--- src/rtl/rv32i_inst_encoder_pkg.sv ---
// Shared types, RV32I opcode/funct constants and field-packing helpers
// used by the instruction encoder.
package enc_pkg;

  // Symbolic instruction requests: the 37 base RV32I ops plus pseudo-ops.
  typedef enum logic [5:0] {
    OP_LUI   = 6'd0,  OP_AUIPC = 6'd1,  OP_JAL   = 6'd2,  OP_JALR  = 6'd3,
    OP_BEQ   = 6'd4,  OP_BNE   = 6'd5,  OP_BLT   = 6'd6,  OP_BGE   = 6'd7,
    OP_BLTU  = 6'd8,  OP_BGEU  = 6'd9,  OP_LB    = 6'd10, OP_LH    = 6'd11,
    OP_LW    = 6'd12, OP_LBU   = 6'd13, OP_LHU   = 6'd14, OP_SB    = 6'd15,
    OP_SH    = 6'd16, OP_SW    = 6'd17, OP_ADDI  = 6'd18, OP_SLTI  = 6'd19,
    OP_SLTIU = 6'd20, OP_XORI  = 6'd21, OP_ORI   = 6'd22, OP_ANDI  = 6'd23,
    OP_SLLI  = 6'd24, OP_SRLI  = 6'd25, OP_SRAI  = 6'd26, OP_ADD   = 6'd27,
    OP_SUB   = 6'd28, OP_SLL   = 6'd29, OP_SLT   = 6'd30, OP_SLTU  = 6'd31,
    OP_XOR   = 6'd32, OP_SRL   = 6'd33, OP_SRA   = 6'd34, OP_OR    = 6'd35,
    OP_AND   = 6'd36, OP_NOP   = 6'd37, OP_LI    = 6'd38, OP_J     = 6'd39
  } enc_op_t;

  // Encoder sequencing: LI2 holds the second half of a two-word LI.
  typedef enum logic {
    ST_IDLE = 1'b0,
    ST_LI2  = 1'b1
  } enc_state_t;

  // Major opcodes, same values as the decoder uses.
  localparam logic [6:0] OPC_LUI    = 7'b0110111;
  localparam logic [6:0] OPC_AUIPC  = 7'b0010111;
  localparam logic [6:0] OPC_JAL    = 7'b1101111;
  localparam logic [6:0] OPC_JALR   = 7'b1100111;
  localparam logic [6:0] OPC_BRANCH = 7'b1100011;
  localparam logic [6:0] OPC_LOAD   = 7'b0000011;
  localparam logic [6:0] OPC_STORE  = 7'b0100011;
  localparam logic [6:0] OPC_OP_IMM = 7'b0010011;
  localparam logic [6:0] OPC_OP     = 7'b0110011;

  // ALU funct3
  localparam logic [2:0] F3_ADD  = 3'b000;
  localparam logic [2:0] F3_SLL  = 3'b001;
  localparam logic [2:0] F3_SLT  = 3'b010;
  localparam logic [2:0] F3_SLTU = 3'b011;
  localparam logic [2:0] F3_XOR  = 3'b100;
  localparam logic [2:0] F3_SR   = 3'b101;
  localparam logic [2:0] F3_OR   = 3'b110;
  localparam logic [2:0] F3_AND  = 3'b111;
  // Branch funct3
  localparam logic [2:0] F3_BEQ  = 3'b000;
  localparam logic [2:0] F3_BNE  = 3'b001;
  localparam logic [2:0] F3_BLT  = 3'b100;
  localparam logic [2:0] F3_BGE  = 3'b101;
  localparam logic [2:0] F3_BLTU = 3'b110;
  localparam logic [2:0] F3_BGEU = 3'b111;
  // Load/store funct3
  localparam logic [2:0] F3_B    = 3'b000;
  localparam logic [2:0] F3_H    = 3'b001;
  localparam logic [2:0] F3_W    = 3'b010;
  localparam logic [2:0] F3_BU   = 3'b100;
  localparam logic [2:0] F3_HU   = 3'b101;
  localparam logic [2:0] F3_JALR = 3'b000;

  // funct7: ALT selects SUB/SRA(I)
  localparam logic [6:0] F7_BASE = 7'h00;
  localparam logic [6:0] F7_ALT  = 7'h20;

  function automatic logic [31:0] pack_r(input logic [6:0] f7, input logic [4:0] rs2,
                                         input logic [4:0] rs1, input logic [2:0] f3,
                                         input logic [4:0] rd, input logic [6:0] opc);
    return {f7, rs2, rs1, f3, rd, opc};
  endfunction

  function automatic logic [31:0] pack_i(input logic [11:0] imm, input logic [4:0] rs1,
                                         input logic [2:0] f3, input logic [4:0] rd,
                                         input logic [6:0] opc);
    return {imm, rs1, f3, rd, opc};
  endfunction

  function automatic logic [31:0] pack_s(input logic [11:0] imm, input logic [4:0] rs2,
                                         input logic [4:0] rs1, input logic [2:0] f3,
                                         input logic [6:0] opc);
    return {imm[11:5], rs2, rs1, f3, imm[4:0], opc};
  endfunction

  // imm_h carries byte-offset bits [12:1]; bit 0 never reaches the word.
  function automatic logic [31:0] pack_b(input logic [12:1] imm_h, input logic [4:0] rs2,
                                         input logic [4:0] rs1, input logic [2:0] f3,
                                         input logic [6:0] opc);
    return {imm_h[12], imm_h[10:5], rs2, rs1, f3, imm_h[4:1], imm_h[11], opc};
  endfunction

  function automatic logic [31:0] pack_u(input logic [19:0] imm_hi, input logic [4:0] rd,
                                         input logic [6:0] opc);
    return {imm_hi, rd, opc};
  endfunction

  // imm_h carries byte-offset bits [20:1].
  function automatic logic [31:0] pack_j(input logic [20:1] imm_h, input logic [4:0] rd,
                                         input logic [6:0] opc);
    return {imm_h[20], imm_h[10:1], imm_h[11], imm_h[19:12], rd, opc};
  endfunction

endpackage

--- src/rtl/rv32i_enc_comb.sv ---
// Combinational encoder: symbolic op + operands -> RV32I word. For LI it
// also produces the follow-up ADDI word and flags the two-word case.
module rv32i_enc_comb
  import enc_pkg::*;
(
  input  logic [5:0]  op,
  input  logic [4:0]  rd,
  input  logic [4:0]  rs1,
  input  logic [4:0]  rs2,
  input  logic [31:0] imm,
  output logic [31:0] inst,
  output logic [31:0] inst_lo,
  output logic        two_word,
  output logic        illegal
);

  logic        li_small;
  logic [19:0] li_hi;

  // LI fits ADDI when bits [31:11] are pure sign extension; otherwise the
  // upper part is rounded up when the low 12 bits will be negative.
  always_comb begin
    li_small = (imm[31:11] == {21{imm[11]}});
    li_hi    = imm[31:12] + {19'd0, imm[11]};
  end

  // Map the requested op onto its encoding group.
  always_comb begin
    inst     = 32'd0;
    inst_lo  = 32'd0;
    two_word = 1'b0;
    illegal  = 1'b0;
    case (op)
      OP_LUI:   inst = pack_u(imm[31:12], rd, OPC_LUI);
      OP_AUIPC: inst = pack_u(imm[31:12], rd, OPC_AUIPC);
      OP_JAL:   inst = pack_j(imm[20:1], rd, OPC_JAL);
      OP_J:     inst = pack_j(imm[20:1], 5'd0, OPC_JAL);
      OP_JALR:  inst = pack_i(imm[11:0], rs1, F3_JALR, rd, OPC_JALR);
      OP_BEQ:   inst = pack_b(imm[12:1], rs2, rs1, F3_BEQ,  OPC_BRANCH);
      OP_BNE:   inst = pack_b(imm[12:1], rs2, rs1, F3_BNE,  OPC_BRANCH);
      OP_BLT:   inst = pack_b(imm[12:1], rs2, rs1, F3_BLT,  OPC_BRANCH);
      OP_BGE:   inst = pack_b(imm[12:1], rs2, rs1, F3_BGE,  OPC_BRANCH);
      OP_BLTU:  inst = pack_b(imm[12:1], rs2, rs1, F3_BLTU, OPC_BRANCH);
      OP_BGEU:  inst = pack_b(imm[12:1], rs2, rs1, F3_BGEU, OPC_BRANCH);
      OP_LB:    inst = pack_i(imm[11:0], rs1, F3_B,  rd, OPC_LOAD);
      OP_LH:    inst = pack_i(imm[11:0], rs1, F3_H,  rd, OPC_LOAD);
      OP_LW:    inst = pack_i(imm[11:0], rs1, F3_W,  rd, OPC_LOAD);
      OP_LBU:   inst = pack_i(imm[11:0], rs1, F3_BU, rd, OPC_LOAD);
      OP_LHU:   inst = pack_i(imm[11:0], rs1, F3_HU, rd, OPC_LOAD);
      OP_SB:    inst = pack_s(imm[11:0], rs2, rs1, F3_B, OPC_STORE);
      OP_SH:    inst = pack_s(imm[11:0], rs2, rs1, F3_H, OPC_STORE);
      OP_SW:    inst = pack_s(imm[11:0], rs2, rs1, F3_W, OPC_STORE);
      OP_ADDI:  inst = pack_i(imm[11:0], rs1, F3_ADD,  rd, OPC_OP_IMM);
      OP_SLTI:  inst = pack_i(imm[11:0], rs1, F3_SLT,  rd, OPC_OP_IMM);
      OP_SLTIU: inst = pack_i(imm[11:0], rs1, F3_SLTU, rd, OPC_OP_IMM);
      OP_XORI:  inst = pack_i(imm[11:0], rs1, F3_XOR,  rd, OPC_OP_IMM);
      OP_ORI:   inst = pack_i(imm[11:0], rs1, F3_OR,   rd, OPC_OP_IMM);
      OP_ANDI:  inst = pack_i(imm[11:0], rs1, F3_AND,  rd, OPC_OP_IMM);
      OP_SLLI:  inst = pack_i({F7_BASE, imm[4:0]}, rs1, F3_SLL, rd, OPC_OP_IMM);
      OP_SRLI:  inst = pack_i({F7_BASE, imm[4:0]}, rs1, F3_SR,  rd, OPC_OP_IMM);
      OP_SRAI:  inst = pack_i({F7_ALT,  imm[4:0]}, rs1, F3_SR,  rd, OPC_OP_IMM);
      OP_ADD:   inst = pack_r(F7_BASE, rs2, rs1, F3_ADD,  rd, OPC_OP);
      OP_SUB:   inst = pack_r(F7_ALT,  rs2, rs1, F3_ADD,  rd, OPC_OP);
      OP_SLL:   inst = pack_r(F7_BASE, rs2, rs1, F3_SLL,  rd, OPC_OP);
      OP_SLT:   inst = pack_r(F7_BASE, rs2, rs1, F3_SLT,  rd, OPC_OP);
      OP_SLTU:  inst = pack_r(F7_BASE, rs2, rs1, F3_SLTU, rd, OPC_OP);
      OP_XOR:   inst = pack_r(F7_BASE, rs2, rs1, F3_XOR,  rd, OPC_OP);
      OP_SRL:   inst = pack_r(F7_BASE, rs2, rs1, F3_SR,   rd, OPC_OP);
      OP_SRA:   inst = pack_r(F7_ALT,  rs2, rs1, F3_SR,   rd, OPC_OP);
      OP_OR:    inst = pack_r(F7_BASE, rs2, rs1, F3_OR,   rd, OPC_OP);
      OP_AND:   inst = pack_r(F7_BASE, rs2, rs1, F3_AND,  rd, OPC_OP);
      OP_NOP:   inst = pack_i(12'd0, 5'd0, F3_ADD, 5'd0, OPC_OP_IMM);
      OP_LI: begin
        if (li_small) begin
          inst = pack_i(imm[11:0], 5'd0, F3_ADD, rd, OPC_OP_IMM);
        end else begin
          inst     = pack_u(li_hi, rd, OPC_LUI);
          inst_lo  = pack_i(imm[11:0], rd, F3_ADD, rd, OPC_OP_IMM);
          two_word = 1'b1;
        end
      end
      default:  illegal = 1'b1;
    endcase
  end

endmodule

--- src/rtl/rv32i_inst_encoder.sv ---
// Instruction encoder top: request handshake, LI expansion sequencing,
// single-entry output register and IROM address counter.
module rv32i_inst_encoder
  import enc_pkg::*;
#(
  parameter int              ADDR_W    = 16,
  parameter logic [ADDR_W-1:0] BASE_ADDR = '0
) (
  input  logic              clk,
  input  logic              rst_n,
  input  logic              addr_clr,
  input  logic              req_valid,
  output logic              req_ready,
  input  logic [5:0]        req_op,
  input  logic [4:0]        req_rd,
  input  logic [4:0]        req_rs1,
  input  logic [4:0]        req_rs2,
  input  logic [31:0]       req_imm,
  output logic              out_valid,
  input  logic              out_ready,
  output logic [31:0]       out_inst,
  output logic [ADDR_W-1:0] out_addr,
  output logic              err
);

  enc_state_t        state_reg, state_next;
  logic              out_valid_reg, out_valid_next;
  logic [31:0]       out_inst_reg, out_inst_next;
  logic [ADDR_W-1:0] out_addr_reg, out_addr_next;
  logic [ADDR_W-1:0] cnt_reg, cnt_next;
  logic [31:0]       lo_reg, lo_next;
  logic              err_reg, err_next;

  logic [31:0] enc_inst;
  logic [31:0] enc_inst_lo;
  logic        enc_two_word;
  logic        enc_illegal;
  logic        drain;
  logic        accept;

  rv32i_enc_comb u_enc (
    .op       (req_op),
    .rd       (req_rd),
    .rs1      (req_rs1),
    .rs2      (req_rs2),
    .imm      (req_imm),
    .inst     (enc_inst),
    .inst_lo  (enc_inst_lo),
    .two_word (enc_two_word),
    .illegal  (enc_illegal)
  );

  assign req_ready = (state_reg == ST_IDLE) && (!out_valid_reg || out_ready);
  assign drain     = out_valid_reg && out_ready;
  assign accept    = req_valid && req_ready;

  // Next-state, output-register loading and address counter update.
  always_comb begin
    state_next     = state_reg;
    out_valid_next = out_valid_reg;
    out_inst_next  = out_inst_reg;
    out_addr_next  = out_addr_reg;
    lo_next        = lo_reg;
    err_next       = err_reg;

    // A clear wins over a same-cycle drain: the drained word belonged to
    // the old sequence, and whatever is loaded now starts the new one.
    if ((state_reg == ST_IDLE) && addr_clr) begin
      cnt_next = BASE_ADDR;
    end else if (drain) begin
      cnt_next = cnt_reg + ADDR_W'(4);
    end else begin
      cnt_next = cnt_reg;
    end

    if (drain) begin
      out_valid_next = 1'b0;
    end

    case (state_reg)
      ST_IDLE: begin
        if (accept) begin
          if (enc_illegal) begin
            err_next = 1'b1;
          end else begin
            out_valid_next = 1'b1;
            out_inst_next  = enc_inst;
            out_addr_next  = cnt_next;
            if (enc_two_word) begin
              lo_next    = enc_inst_lo;
              state_next = ST_LI2;
            end
          end
        end
      end
      ST_LI2: begin
        if (drain) begin
          out_valid_next = 1'b1;
          out_inst_next  = lo_reg;
          out_addr_next  = cnt_next;
          state_next     = ST_IDLE;
        end
      end
      default: state_next = ST_IDLE;
    endcase
  end

  // State and output registers; reset discards any partial expansion.
  always_ff @(posedge clk) begin
    if (!rst_n) begin
      state_reg     <= ST_IDLE;
      out_valid_reg <= 1'b0;
      out_inst_reg  <= 32'd0;
      out_addr_reg  <= BASE_ADDR;
      cnt_reg       <= BASE_ADDR;
      lo_reg        <= 32'd0;
      err_reg       <= 1'b0;
    end else begin
      state_reg     <= state_next;
      out_valid_reg <= out_valid_next;
      out_inst_reg  <= out_inst_next;
      out_addr_reg  <= out_addr_next;
      cnt_reg       <= cnt_next;
      lo_reg        <= lo_next;
      err_reg       <= err_next;
    end
  end

  assign out_valid = out_valid_reg;
  assign out_inst  = out_inst_reg;
  assign out_addr  = out_addr_reg;
  assign err       = err_reg;

endmodule

--- config.mk ---
export PLATFORM = ihp-sg13g2
export DESIGN_NAME = rv32i_inst_encoder
export DESIGN_NICKNAME = d
export VERILOG_FILES = /design/src/rtl/rv32i_inst_encoder_pkg.sv /design/src/rtl/rv32i_enc_comb.sv /design/src/rtl/rv32i_inst_encoder.sv
export SDC_FILE = /design/constraint.sdc
export NUM_CORES = 1
export LEC_CHECK = 0
export ABC_AREA = 1
export BUFFER_PORTS_ARGS = -buffer_cell sg13g2_buf_2
export CORE_MARGIN = 20
export CORE_UTILIZATION = 50
export CTS_CLUSTER_SIZE = 6
export DETAILED_ROUTE_END_ITERATION = 8
export PLACE_DENSITY = 0.77
export SYNTH_ARGS = -nofsm -noshare
export SYNTH_HDL_FRONTEND = slang
export SYNTH_SLANG_ARGS = --single-unit
--- constraint.sdc ---
create_clock -name clk -period 1.93 [get_ports clk]
set_input_delay 0.2895 -clock clk [delete_from_list [all_inputs] [get_ports clk]]
set_output_delay 0.2895 -clock clk [all_outputs]
set_load 0.005 [all_outputs]
======== Yosys cells after proc, flatten, opt, wreduce, memory -nomap -nowiden ========
Cells that the tools add are included.
W data, S select, Z words.
word-level totals
  output and inout bits ................... 51
  bits in registers ....................... 99
  input bits .............................. 58
cells by class
  bitwise gates (word level) .............. 2
  eq/ne operators ......................... 43
  reduce and logical (&&, ||, !) cells .... 11
  add/subtract/negate cells ............... 2
  multiplexer cells ....................... 26
operators by type and width
  cell                     number
  $pmux W32 S40            1
  $mux W32                 6
  $eq A6 B5 Y1 const B     16
  $mux W16                 5
  $pmux W32 S2             1
  $eq A6 B4 Y1 const B     8
  $eq A6 B6 Y1 const B     8
  $reduce_or A40 Y1        1
  $pmux W16 S2             1
  $eq A6 B3 Y1 const B     4
  $add A20 B1 Y20          1
  $eq A20 B20 Y1           1
  $add A16 B3 Y16 const B  1
  $eq A6 B2 Y1 const B     2
  $mux W1                  10
  $eq A6 B1 Y1 const B     1
  $logic_not A6 Y1         1
  $reduce_and A3 Y1        2
  $logic_and A1 B1 Y1      4
  $ne A2 B2 Y1 const B     2
  $pmux W1 S2              2
  $reduce_and A4 Y1        1
  $ne A2 B1 Y1 const B     1
  $not A1 Y1               2
  other kinds (2)          2

======== Longest topological paths before layout ========
Gate-level depths: netlist (run 1).
  depth after elaboration ................. 7
  depth in mapped cells ................... 17
  mapped depth without buffers ............ 16

======== Cells and area by module ========
Synthesis (run 1) repeated with hierarchy kept, for this count alone.
unflattened totals
  cell total of the unflattened synthesis .. 894
  area, all modules ....................... 11,267.3 µm²
modules (own cells, without submodules)
  module              area each (µm²)  cells an instance  times used
  rv32i_inst_encoder  8,219.2          521                1
  rv32i_enc_comb      3,048.0          373                1

======== Worst setup path before layout (run 1) ========
No wires, ideal clock.
  path type ............................... input -> register
  start ................................... input port req_op[1]
  end ..................................... register out_addr_reg[0], in the netlist out_addr[0]
  buffers on the path ..................... 3
  arrival time ............................ 1,615 ps
  path slack .............................. 196 ps
  required time ........................... 1,811 ps
  stages on the path ...................... 16
  library setup time ...................... 119 ps
  path through ............................ buf_8 -> nand2_2 -> inv_2 -> a22oi_1 -> nand2b_1 -> nand2_1 -> nor2_2 -> nand2_2 -> nor3_2 -> nand2_2 -> nand2_2 -> nand2_2 -> buf_8 -> buf_8 -> o21ai_1 -> nor2_1
on the way
  cells in the longest elaborated chain, start to end .. 4
RTL lines
  element                               RTL line                   text
  from (decl)                           rv32i_inst_encoder.sv:14   input logic [5:0] req_op,
  $eq A6 B1 Y1 (tied with other cells)  rv32i_enc_comb.sv:33       case (op)
  $reduce_or A40 Y1 (no source line) *  -
  $ne A2 B2 Y1 (no source line) *       -
  $reduce_and A3 Y1 (no source line) *  -
  to (signal assigned)                  rv32i_inst_encoder.sv:122  out_addr_reg <= out_addr_next;
  to (decl)                             rv32i_inst_encoder.sv:29   logic [ADDR_W-1:0] out_addr_reg, out_addr_next;
Mark *: on every way between the ends. The rest lies on a longest branch, timed or not.
A chain may end at the register's enable or synchronous reset.

======== Final worst setup path (run 1) ========
  start ................................... register out_valid_reg, in the netlist out_valid
  end ..................................... register out_addr_reg[15], in the netlist out_addr[15]
on the way
  cells in the longest elaborated chain, start to end .. 6
RTL lines
  element                                                  RTL line                                            text
  from (decl)                                              rv32i_inst_encoder.sv:27                            logic out_valid_reg, out_valid_next;
  from (signal assigned)                                   rv32i_inst_encoder.sv:120                           out_valid_reg <= out_valid_next;
  $logic_and A1 B1 Y1 or $logic_not A1 Y1 (tied branches)  rv32i_inst_encoder.sv:54, rv32i_inst_encoder.sv:53
  $mux W16 or $logic_or A1 B1 Y1 (tied branches)           rv32i_inst_encoder.sv:70, rv32i_inst_encoder.sv:53
  $mux W16 or $logic_and A1 B1 Y1 (tied branches)          rv32i_inst_encoder.sv:68, rv32i_inst_encoder.sv:53
  $mux W16 or $logic_and A1 B1 Y1 (tied branches)          rv32i_inst_encoder.sv:83, rv32i_inst_encoder.sv:55
  $mux W16 or $ne A2 B2 Y1 (tied branches)                 -
  $pmux W16 S2 or $reduce_and A3 Y1 (tied branches)        -
Parallel ways exist; a longest one is shown, timed or not. The select of a mux whose other input is x is not followed.

==> results_tabular.tex, run 1 <==
\begin{tabular}{lr}
\hline
Metric & Value \\
\hline
\multicolumn{2}{l}{\textbf{Cells and area}} \\
\quad Finished Layout Cells & 992 \\
\quad Commonest cells after routing, fill and taps aside & 126 x nand2\_1, 115 x buf\_2, 95 x inv\_1 \\
\quad Largest register FFs & 31 \\
\quad Final layout net count & 1040 \\
\quad Share of cells above drive strength 1 & 15.7\% \\
\quad Utilization after layout & 64.3\% \\
\quad Number of diodes & 0 \\
\quad Most common cell after layout, fill and taps aside & nand2\_1 \\
\quad Syn-to-layout area delta & 22.6\% \\
\quad Post-route standard cell area excluding fillers & 11800 sq um \\
\multicolumn{2}{l}{\textbf{Drt}} \\
\quad Number of nets still failing antenna checks after routing & 0 \\
\quad DR vias/cell & 5.46 \\
\quad Initial DRC count & 209 \\
\quad Via count & 5419 \\
\quad Average routed wire per standard cell & 22.2 microns \\
\quad Total wire length after detailed routing & 22000 microns \\
\quad Final routed DRC violation total & 0 \\
\quad DRT Pass-1 Iters & 4 \\
\multicolumn{2}{l}{\textbf{Timing}} \\
\quad Total Negative Setup Slacks & 0 ns \\
\quad Maximum clock frequency & 626 MHz \\
\quad Final hold slack & 0.165 ns \\
\quad Final Worst Setup Slack & 0.332 ns \\
\quad Period utilisation layout & 82.8\% \\
\quad Skew final & 0.00655 ns \\
\quad Unrepaired setup endpoints after global routing & no \\
\quad Max\_slew headroom & 89.6\% \\
\quad Setup violators final & 0 \\
\quad Hold violation count in the final report & 0 \\
\quad Pins over their fanout limit & 1 \\
\quad Slew of the pin with the lowest slew margin & 0.260 ns \\
\quad Final Max Tran Viols & 0 \\
\quad Minimum clock period & 1.60 ns \\
\multicolumn{2}{l}{\textbf{Flow run}} \\
\quad Max-cap violations & 0 \\
\multicolumn{2}{l}{\textbf{Synthesis}} \\
\quad Yosys Warn Count & 1 \\
\quad Post-synth cell types & 27 \\
\quad Portion of the post-synthesis area used by sequential elements & 42.9\% \\
\quad Synth area leaders & dfrbpq\_1 43\%, nand2\_1 9.5\%, o21ai\_1 7.4\%, nor2\_1 6.7\%, a21oi\_1 6.6\% \\
\quad Cell type contributing the most total cell area after synthesis & dfrbpq\_1 \\
\quad Syn Std Cell Area & 9590 sq um \\
\quad Post-Syn Instances & 742 \\
\quad Yosys top cell area share & 42.9\% \\
\quad Synthesized area per cell & 12.9 sq um \\
\quad Main flop type after synthesis & dfrbpq\_1 \\
\quad \#FFs+latches synth & 84 \\
\multicolumn{2}{l}{\textbf{Global route}} \\
\quad Maximum number of pins on one net before global-route repair & 17 \\
\quad Total routing usage reported by global routing & 9.48\% \\
\quad Number of global-route vias before repair & 5617 \\
\quad Wire length of the first global-routing pass & 34500 microns \\
\quad Number of antenna violations at the first check in global routing & 0 \\
\quad Total grt overflow & 0 \\
\multicolumn{2}{l}{\textbf{Floorplanning}} \\
\quad Count of pins on the block boundary & 109 \\
\quad Core region area & 18300 sq um \\
\quad Effective utilization at floorplan & 52.5\% \\
\quad Floorplan die height & 179 microns \\
\quad Area of the die & 31900 sq um \\
\quad Std-Cell Rows & 35 \\
\quad Overall die width & 179 microns \\
\quad Tapcell Cnt & 0 \\
\multicolumn{2}{l}{\textbf{Setup path}} \\
\quad Capturing element type of the critical path & register \\
\quad Crit path arrival time & 1.81 ns \\
\quad Endpoint required time on the critical path & 2.14 ns \\
\quad Kind of start point of the critical path & register \\
\quad Startpoint-to-endpoint class of the critical path & reg -> reg \\
\quad Largest driver fanout on the critical path & 5 \\
\quad Minimum setup slack among reg-to-reg paths & 0.33 ns \\
\multicolumn{2}{l}{\textbf{Clocking}} \\
\quad Cell at the root of the clock tree & buf\_4 \\
\quad Post-CTS setup-driven buffer insertion count & 0 \\
\quad H-tree depth & 4 \\
\quad Clock Sink Count & 84 \\
\quad CTS resizes & 0 \\
\quad Clock-pin slew on the worst setup and hold paths & 0.04 ns \\
\quad Number of hold buffers added after CTS & 0 \\
\quad Clock buffer count from CTS & 17 \\
\quad Max Buffers Root-to-Sink & 2 \\
\quad Clock tree from TritonCTS & done \\
\quad Clock latency at the later pin of the worst-skew pair & 0.33 ns \\
\multicolumn{2}{l}{\textbf{Power and ir drop}} \\
\quad Power density over the cells & 357 nW/um\^{}2 \\
\quad Worst voltage drop across the vdd grid & 7.83 mV \\
\quad Total Power & 4.20 mW \\
\quad Leakage & 451 nW \\
\multicolumn{2}{l}{\textbf{Placed design}} \\
\quad Placer's final routability congestion estimate & 0.559 \\
\quad IO Port Bufs & 108 \\
\quad Placed wire-length estimate after detailed placement & 18200 microns \\
\quad Worst setup slack before clock tree synthesis & 0.0511 ns \\
\quad Placed cell area & 11300 sq um \\
\quad Placed cell count & 963 \\
\multicolumn{2}{l}{\textbf{Status}} \\
\quad Violations in the final reports & max-fanout violations \\
\quad Result of the run & complete, but fails checks \\
\multicolumn{2}{l}{\textbf{Min path}} \\
\quad Worst hold path type & in -> reg \\
\hline
\end{tabular}
## power by group
part | total, mW | switching, mW | internal, mW
clock | 1.12 | 0.473 | 0.643
combinational | 0.555 | 0.329 | 0.226
sequential | 2.53 | 0.0356 | 2.49
total | 4.20 | 0.838 | 3.36
## layout make-up
type | instances | area, sq um
clock buffer | 17 | 392
inverter | 90 | 506
fill | 1031 | 6520
multi-input combinational | 530 | 4580
timing repair buffer | 175 | 1500
sequential | 84 | 4120
clock inverter | 12 | 65.3
tie | 84 | 610
## cells in the mapped netlist, types with 3 or more instances
master    number
o21ai_1       78
nor3_2         3
buf_1         26
nor2_1        88
nand3b_1      11
buf_4          4
nor2_2         7
nand2_1      126
nand2_2        6
a221oi_1       5
nor2b_1       26
nand4_1       11
inv_1         83
a22oi_1        7
inv_2          6
buf_8          5
nand3_1       40
nand2b_1      12
and3_1         3
nor3_1        31
a21oi_1       70
dfrbpq_1      84
nor4_1         4
## critical path, cell delays in order, from the launching register on
cell and delay, ns:
dfrbpq_1 0.23, nand2_1 0.13, nor3_1 0.16, nand4_1 0.17
nor3_2 0.11, nand4_1 0.10, buf_1 0.13, nor3_2 0.12
nand2_1 0.09, nand2_1 0.05, nand3_1 0.10, a21oi_1 0.08
## path summary, 6_finish.rpt
path / startpoint / endpoint / depth (start not counted)
setup / recovery: out_valid / out_addr[15] / 11
hold / removal: req_rd[1] / lo_reg[16] / 3
setup reg to reg: out_valid / out_addr[15] / 11
hold reg to reg: cnt_reg[0] / cnt_reg[0] / 1
## per-layer routing
| metal | vias up | wire, microns | GRT usage [%] | share of wire (%) |
|---|---|---|---|---|
| Metal4 | 6 | 652 | 0.0143 | 3.0 |
| Metal3 | 126 | 10100 | 15.7 | 46 |
| Metal1 | 2910 | - | - | - |
| Metal2 | 2377 | 11200 | 22.9 | 51 |
| Metal5 | - | 54 | 0.0672 | 0.25 |
## kinds of logic after synthesis
logic type             count (synthesis)  share of synthesized area (%)
AOI/OAI and AO/OA                    160                           15.5
buffers and inverters                127                           9.27
DFF                                   84                           42.9
other                                  1                         0.0756
and+or+nand+nor                      370                           32.2
(Power assumes the default switching activity.)
==> run 2, diff against run 1 <==
- ABC_AREA: 1 -> 0
- PLACE_DENSITY: 0.77 -> 0.79
- clock period: 1.93 -> 1.4 ns (I/O delays scaled with it)
==> run 2 against run 1 <==
  * The flow still finishes with violations (max-fanout violations)
  * Hold slack got worse by 0.082 ns
  * Global-route usage increased by 1.3 points
  * Utilization increased by 3.3 points
  * Synthesized cell count is 4.3% lower
  * Design area grew 15%
  * Combinational power grew 23%
  * First-iteration DRC count rose by 150%
  * Worst setup slack lost 0.29 ns
  * Critical path type unchanged
==> results_tabular.tex, run 2 <==
\begin{tabular}{lr}
\hline
Metric & Value \\
\hline
\multicolumn{2}{l}{\textbf{Power and ir drop}} \\
\quad Power density over the cells & 485 nW/um\^{}2 (+36\%) \\
\quad Worst voltage drop across the vdd grid & 12.9 mV (+65\%) \\
\quad Leakage & 478 nW (+5.9\%) \\
\quad Total Power & 6.57 mW (+56\%) \\
\multicolumn{2}{l}{\textbf{Cells and area}} \\
\quad Total of fill cells in the finished design & 1059 (+2.7\%) \\
\quad Largest register FFs & 31 (unchanged) \\
\quad Final layout net count & 1088 (+4.6\%) \\
\quad Share of cells above drive strength 1 & 19.2\% (+3.5 points) \\
\quad Finished Layout Cells & 1040 (+4.8\%) \\
\quad Number of diodes & 0 (unchanged) \\
\quad Syn-to-layout area delta & 31.1\% \\
\quad Commonest cells after routing, fill and taps aside & 144 x buf\_2, 124 x buf\_1, 84 x dfrbpq\_1, 84 x tiehi \\
\quad Most common cell after layout, fill and taps aside & buf\_2 \\
\multicolumn{2}{l}{\textbf{Setup path}} \\
\quad Depth of the worst register-to-register path & 8 (-3) \\
\quad Largest stage delay, worst path & 0.26 ns (+0.03 ns) \\
\quad Largest driver fanout on the critical path & 8 (+3) \\
\quad CP top delay family & buffers and inverters \\
\quad Endpoint required time on the critical path & 1.53 ns (-0.61 ns) \\
\quad Dominant cell type by count on the critical path & nand2\_1 \\
\quad Startpoint-to-endpoint class of the critical path & reg -> reg \\
\quad Crit path arrival time & 1.49 ns (-0.32 ns) \\
\quad R2R Path End & out\_inst[30] \\
\quad Capturing element type of the critical path & register \\
\quad Minimum setup slack among reg-to-reg paths & 0.04 ns (-0.29 ns) \\
\quad Library cell contributing the largest single delay on the critical path & dfrbpq\_1 \\
\quad Kind of start point of the critical path & register \\
\quad R2r startpoint & out\_valid \\
\quad Buf+Inv Stages, Crit Path & 3 (+2) \\
\quad Critical path cell sequence & nand2b\_1 > buf\_1 > and2\_1 > nand2\_1 > buf\_2 > buf\_4 > nand2\_1 > a221oi\_1 \\
\multicolumn{2}{l}{\textbf{Timing}} \\
\quad Final Max Tran Viols & 0 (unchanged) \\
\quad Skew final & 0.00985 ns (+0.00330 ns) \\
\quad Minimum clock period & 1.36 ns (-0.237 ns) \\
\quad Maximum clock frequency & 735 MHz (+17\%) \\
\quad Period utilisation layout & 97.2\% (+14 points) \\
\quad Slew of the pin with the lowest slew margin & 0.303 ns (+0.0429 ns) \\
\quad Pins over their fanout limit & 1 (unchanged) \\
\quad Max\_slew headroom & 87.9\% (-1.7 points) \\
\quad Hold violation count in the final report & 0 (unchanged) \\
\quad Unrepaired setup endpoints after global routing & yes \\
\quad Setup violators final & 0 (unchanged) \\
\multicolumn{2}{l}{\textbf{Drt}} \\
\quad DRT Pass-1 Iters & 5 (+1) \\
\quad Number of nets still failing antenna checks after routing & 0 (unchanged) \\
\quad Routed wire length on Metal4 & 1660 microns (+150\%) \\
\quad Total wire length after detailed routing & 27200 microns (+24\%) \\
\quad DR vias/cell & 6.13 (+12\%) \\
\quad DRT Metal2 WL & 13700 microns (+22\%) \\
\quad Routed length on Metal3 & 11800 microns (+17\%) \\
\quad Final routed DRC violation total & 0 (unchanged) \\
\quad Initial DRC count & 516 (+150\%) \\
\quad Average routed wire per standard cell & 26.2 microns (+18\%) \\
\quad Via count & 6377 (+18\%) \\
\multicolumn{2}{l}{\textbf{Synthesis}} \\
\quad Area fraction in compound gates after synthesis & 20.5\% (+5.0 points) \\
\quad Portion of the post-synthesis area used by sequential elements & 39.9\% (-3.0 points) \\
\quad Synth area leaders & dfrbpq\_1 40\%, o21ai\_1 6.4\%, nand2\_1 5.1\%, a221oi\_1 4.9\%, a21oi\_1 3.7\% \\
\quad \#FFs+latches synth & 84 (unchanged) \\
\quad Syn Std Cell Area & 10300 sq um (+7.5\%) \\
\quad Main flop type after synthesis & dfrbpq\_1 \\
\quad Portion of netlist area occupied by mux cells & 0.703\% (+0.70 points) \\
\quad Xor-xnor portion of the synthesized cell area & 3.38\% (+3.4 points) \\
\quad Yosys top cell area share & 39.9\% (-3.0 points) \\
\quad Synthesized area per cell & 14.5 sq um (+12\%) \\
\quad Post-Syn Instances & 710 (-4.3\%) \\
\quad Largest family of logic cells by synthesized area & simple AND/OR/NAND/NOR gates \\
\quad Area fraction in and, or, nand and nor cells after synthesis & 26.8\% (-5.4 points) \\
\quad Cell type contributing the most total cell area after synthesis & dfrbpq\_1 \\
\quad Most numerous cell in the Yosys netlist & dfrbpq\_1 \\
\quad Yosys Warn Count & 1 (unchanged) \\
\quad Post-synth cell types & 35 (+30\%) \\
\quad Most numerous cell types in the synthesized netlist & 84 x dfrbpq\_1, 73 x nand2\_1, 73 x o21ai\_1, 50 x nor2\_1, 44 x buf\_1 \\
\multicolumn{2}{l}{\textbf{Flow run}} \\
\quad Max-cap violations & 0 (unchanged) \\
\multicolumn{2}{l}{\textbf{Clocking}} \\
\quad Clock Sink Count & 84 (unchanged) \\
\quad Clock tree from TritonCTS & done \\
\quad H-tree depth & 4 (unchanged) \\
\quad Clock buffer count from CTS & 17 (unchanged) \\
\quad Clock latency at the later pin of the worst-skew pair & 0.30 ns (-0.03 ns) \\
\quad Max Buffers Root-to-Sink & 2 (unchanged) \\
\quad Cell at the root of the clock tree & buf\_8 \\
\quad Clock-pin slew on the worst setup and hold paths & 0.03 ns (about the same) \\
\multicolumn{2}{l}{\textbf{Floorplanning}} \\
\quad Count of pins on the block boundary & 109 (unchanged) \\
\quad Tapcell Cnt & 0 (unchanged) \\
\quad Overall die width & 184 microns (+2.9\%) \\
\quad Std-Cell Rows & 37 (+5.7\%) \\
\quad Core region area & 20000 sq um (+9.4\%) \\
\quad Effective utilization at floorplan & 51.6\% (-0.88 points) \\
\quad Floorplan die height & 184 microns (+2.9\%) \\
\quad Area of the die & 33700 sq um (+5.8\%) \\
\multicolumn{2}{l}{\textbf{Global route}} \\
\quad Total routing usage reported by global routing & 10.8\% (+1.3 points) \\
\quad Number of global-route vias before repair & 6201 (+10\%) \\
\quad Total grt overflow & 0 (unchanged) \\
\quad Maximum number of pins on one net before global-route repair & 17 (unchanged) \\
\quad Number of antenna violations at the first check in global routing & 0 (unchanged) \\
\quad Wire length of the first global-routing pass & 41500 microns (+20\%) \\
\multicolumn{2}{l}{\textbf{Placed design}} \\
\quad IO Port Bufs & 108 (unchanged) \\
\quad Placed cell count & 1011 (+5.0\%) \\
\quad Placed wire-length estimate after detailed placement & 22100 microns (+22\%) \\
\quad Placer's final routability congestion estimate & 0.563 (+0.77\%) \\
\multicolumn{2}{l}{\textbf{Status}} \\
\quad Violations in the final reports & max-fanout violations \\
\quad Result of the run & complete, but fails checks \\
\multicolumn{2}{l}{\textbf{Min path}} \\
\quad Worst-case hold path end point & out\_inst[9] \\
\quad Worst hold path type & in -> reg \\
\quad Worst hold path cell count & 3 (unchanged) \\
\quad Startpoint of the most critical hold path & req\_rd[2] \\
\hline
\end{tabular}
[run 2: power by group]
part,switching (mW),internal (mW)
registers,0.0225,3.31
clock network,0.814,1.73
logic,0.403,0.279
total,1.24,5.33
[run 2: worst max-delay path by stage]
stage	start	slack (ns)	to	cells after the start
floorplan	req_imm[11]	-0.02	lo_reg[23]	11
global placement	req_imm[20]	-0.09	lo_reg[22]	8
detailed placement	req_imm[20]	-0.12	lo_reg[23]	8
CTS	state_reg	0.007	out_inst[30]	8
global route	state_reg	-0.03	out_inst[30]	8
finish	out_valid	0.04	out_inst[30]	8
[run 2: area by class of cell]
cell class	instances	area (sq um)	area share (%)
timing repair buffer	286	2560	18.9
sequential	84	4120	30.4
tie	84	610	4.51
inverter	23	125	0.925
multi-input combinational	534	5310	39.2
clock buffer	17	749	5.54
clock inverter	12	65.3	0.483
[run 2: routing by layer]
layer,vias to the layer above,GRT usage [%],share of wire [%]
Metal2,2892,27.5,50
Metal3,313,16.6,43
Metal4,6,0.389,6.1
Metal1,3166,-,-
Metal5,-,0,0.26
[run 2: kinds of logic (layout without fill, tap and decap cells)]
group                  after synthesis  count (layout)
AND/OR/NAND/NOR                    310             310
AO/OA/AOI/OAI                      196             196
buffers and inverters               91             338
flip-flops                          84              84
XOR/XNOR                            24              24
multiplexers                         4               4
other                                1              84
[run 2: what timing repair did]
item,4_1_cts,5_1_grt
hold buffers,0,0
setup endpoints to repair,0,23
setup buffers,0,0
resized for setup,0,6
[run 2: through the flow]
stage	hold slack [ns]	setup WS (ns)	area [sq um]	TNS [ns]	utilization, %
floorplan	0.259	-0.0201	10900	-0.214	-
global placement	0.269	-0.0936	12700	-1.57	63.5
detailed placement	0.271	-0.116	12700	-2.46	63.5
CTS	0.0746	0.00665	13500	0	67.5
global route	0.0664	-0.0281	13500	-0.0281	67.6
finish	0.0830	0.0395	13500	0	67.6
[run 2: worst reg2reg max path: stages, from the launching register on]
cell	delay (ns)
dfrbpq_1	0.26
nand2b_1	0.12
buf_1	0.10
and2_1	0.09
nand2_1	0.07
buf_2	0.14
buf_4	0.14
nand2_1	0.08
a221oi_1	0.19
==> run 3, diff against run 2 <==
- BUFFER_PORTS_ARGS: -buffer_cell sg13g2_buf_2 -> default
- DONT_BUFFER_PORTS: default -> 1
- PLACE_DENSITY: 0.79 -> 0.72
- SLEW_MARGIN: default -> 0
==> run 3 against run 2 <==
  * Die area did not move
  * Flip-flop and latch count did not move
  * Final cell count fell by 20%
  * The run still ends with max-fanout violations unresolved
  * Utilization fell by 9.2 points
==> results_tabular.tex, run 3 (same netlist as run 2, synthesis figures left out) <==
\begin{tabular}{lr}
\hline
Metric & Value \\
\hline
\multicolumn{2}{l}{\textbf{Status}} \\
\quad Result of the run & complete, but fails checks \\
\quad Violations in the final reports & max-fanout violations \\
\multicolumn{2}{l}{\textbf{Min path}} \\
\quad Worst hold path type & in -> reg \\
\quad Worst hold path cell count & 2 (-1) \\
\multicolumn{2}{l}{\textbf{Drt}} \\
\quad Final routed DRC violation total & 0 (unchanged) \\
\quad Average routed wire per standard cell & 31.0 microns (+19\%) \\
\quad DRT Metal2 WL & 12700 microns (-7.4\%) \\
\quad Number of nets still failing antenna checks after routing & 0 (unchanged) \\
\quad Initial DRC count & 458 (-11\%) \\
\quad Routed wire length on Metal4 & 1710 microns (+3.1\%) \\
\quad DRT Pass-1 Iters & 5 (unchanged) \\
\quad Routed length on Metal3 & 11600 microns (-2.2\%) \\
\quad DR vias/cell & 6.77 (+10\%) \\
\quad Total wire length after detailed routing & 26000 microns (-4.7\%) \\
\quad Via count & 5663 (-11\%) \\
\multicolumn{2}{l}{\textbf{Placed design}} \\
\quad IO Port Bufs & 0 (-100\%) \\
\quad Worst setup slack before clock tree synthesis & -0.0583 ns (+0.0579 ns) \\
\quad Placed cell count & 802 (-21\%) \\
\quad Placer's final routability congestion estimate & 0.587 (+4.3\%) \\
\quad Placed wire-length estimate after detailed placement & 20500 microns (-7.1\%) \\
\multicolumn{2}{l}{\textbf{Clocking}} \\
\quad Max Buffers Root-to-Sink & 2 (unchanged) \\
\quad Clock latency at the later pin of the worst-skew pair & 0.30 ns (about the same) \\
\quad Clock-pin slew on the worst setup and hold paths & 0.03 ns (about the same) \\
\quad Clock Sink Count & 84 (unchanged) \\
\quad H-tree depth & 4 (unchanged) \\
\quad Clock buffer count from CTS & 17 (unchanged) \\
\quad Cell at the root of the clock tree & buf\_8 \\
\quad Clock tree from TritonCTS & done \\
\multicolumn{2}{l}{\textbf{Setup path}} \\
\quad Buf+Inv Stages, Crit Path & 2 (-1) \\
\quad CP top delay family & simple AND/OR/NAND/NOR gates \\
\quad Capturing element type of the critical path & register \\
\quad Critical path cell sequence & buf\_4 > nand4\_1 > or2\_2 > buf\_1 > nor2\_1 > xnor2\_1 > a22oi\_1 > nor2\_1 \\
\quad Crit path arrival time & 1.54 ns (+0.05 ns) \\
\quad Endpoint required time on the critical path & 1.58 ns (+0.05 ns) \\
\quad Largest stage delay, worst path & 0.21 ns (-0.05 ns) \\
\quad Dominant cell type by count on the critical path & nor2\_1 \\
\quad Library cell contributing the largest single delay on the critical path & dfrbpq\_1 \\
\quad Largest driver fanout on the critical path & 5 (-3) \\
\quad Total stage count of the critical path & 8 (unchanged) \\
\quad Depth of the worst register-to-register path & 8 (unchanged) \\
\quad Startpoint-to-endpoint class of the critical path & reg -> reg \\
\quad Kind of start point of the critical path & register \\
\multicolumn{2}{l}{\textbf{Cells and area}} \\
\quad Share of cells above drive strength 1 & 7.66\% (-12 points) \\
\quad Number of diodes & 0 (unchanged) \\
\quad Utilization after layout & 58.4\% (-9.2 points) \\
\quad Commonest cells after routing, fill and taps aside & 84 x dfrbpq\_1, 84 x tiehi, 73 x o21ai\_1 \\
\quad Largest register FFs & 31 (unchanged) \\
\quad Syn-to-layout area delta & 13.3\% \\
\quad Total of fill cells in the finished design & 1049 (-0.94\%) \\
\quad Finished Layout Cells & 836 (-20\%) \\
\quad Final layout net count & 884 (-19\%) \\
\multicolumn{2}{l}{\textbf{Timing}} \\
\quad Max\_slew headroom & 84.9\% (-3.0 points) \\
\quad Final Max Tran Viols & 0 (unchanged) \\
\quad Hold violation count in the final report & 0 (unchanged) \\
\quad Skew final & 0.0122 ns (+0.00236 ns) \\
\quad Unrepaired setup endpoints after global routing & yes \\
\quad Slew of the pin with the lowest slew margin & 0.377 ns (+0.0744 ns) \\
\quad Period utilisation layout & 97.6\% (+0.44 points) \\
\quad Maximum clock frequency & 732 MHz (-0.45\%) \\
\quad Pins over their fanout limit & 1 (unchanged) \\
\quad Minimum clock period & 1.37 ns (+0.00617 ns) \\
\quad Final Worst Setup Slack & 0.0334 ns (-0.00617 ns) \\
\quad Setup violators final & 0 (unchanged) \\
\multicolumn{2}{l}{\textbf{Global route}} \\
\quad Wire length of the first global-routing pass & 38700 microns (-6.6\%) \\
\quad Maximum number of pins on one net before global-route repair & 29 (+12) \\
\quad Number of global-route vias before repair & 5418 (-13\%) \\
\quad Total grt overflow & 0 (unchanged) \\
\quad Total routing usage reported by global routing & 10.2\% (-0.61 points) \\
\quad Number of antenna violations at the first check in global routing & 0 (unchanged) \\
\multicolumn{2}{l}{\textbf{Power and ir drop}} \\
\quad Leakage & 585 nW (+22\%) \\
\quad Power density over the cells & 540 nW/um\^{}2 (+11\%) \\
\quad Worst voltage drop across the vdd grid & 7.39 mV (-43\%) \\
\multicolumn{2}{l}{\textbf{Floorplanning}} \\
\quad Effective utilization at floorplan & 51.6\% (unchanged) \\
\quad Overall die width & 184 microns (unchanged) \\
\quad Area of the die & 33700 sq um (unchanged) \\
\quad Floorplan die height & 184 microns (unchanged) \\
\quad Core region area & 20000 sq um (unchanged) \\
\quad Tapcell Cnt & 0 (unchanged) \\
\quad Count of pins on the block boundary & 109 (unchanged) \\
\quad Std-Cell Rows & 37 (unchanged) \\
\multicolumn{2}{l}{\textbf{Flow run}} \\
\quad Max-cap violations & 0 (unchanged) \\
\hline
\end{tabular}
## run 3: area by class of cell
cell class                      instances  area [sq um]  area share (%)
Clock buffer                           17           749            6.41
Clock inverter                         12          65.3           0.559
Inverter                               23           125            1.07
Multi-Input combinational cell        534          5340            45.7
Sequential cell                        84          4120            35.2
Tie cell                               84           610            5.22
Timing Repair Buffer                   82           680            5.82
## run 3: final timing paths
kind                      end  slack, ns       start
setup / recovery  out_addr[9]       0.03   out_valid
hold / removal      out_valid       0.01       rst_n
setup reg to reg  out_addr[9]       0.03   out_valid
hold reg to reg    cnt_reg[1]       0.28  cnt_reg[1]
## run 3: per-stage QoR
stage                      TNS (ns)  instance area, sq um  hold WS [ns]  power (mW)
after global routing         -0.204                 11700       0.00174        6.49
after floorplan              -0.214                 10900         0.259        3.71
after detailed placement     -0.551                 10800         0.271        3.77
final                             0                 11700        0.0131        6.31
after CTS                         0                 11600       0.00404        6.34
after global placement    -0.000584                 10800         0.269        3.76
## run 3: power breakdown
group	internal, mW	switching (mW)	total (mW)
Combinational	0.147	0.269	0.416
Sequential	3.31	0.0315	3.34
Clock	1.73	0.818	2.55
Total	5.19	1.12	6.31
## run 3: routing by layer
metal	vias to the layer above	global-route usage (%)	share of wire (%)
Metal4	5	0.684	6.6
Metal5	-	0	0.085
Metal2	2618	25.4	49
Metal3	285	15.8	45
Metal1	2755	-	-
## run 3: what timing repair did
action / in CTS / in global routing
endpoints found under the setup margin: 0 / 22
hold buffers: 0 / 1
endpoints found under the hold margin: 0 / 1
resized for setup: 0 / 13
setup buffers: 0 / 4
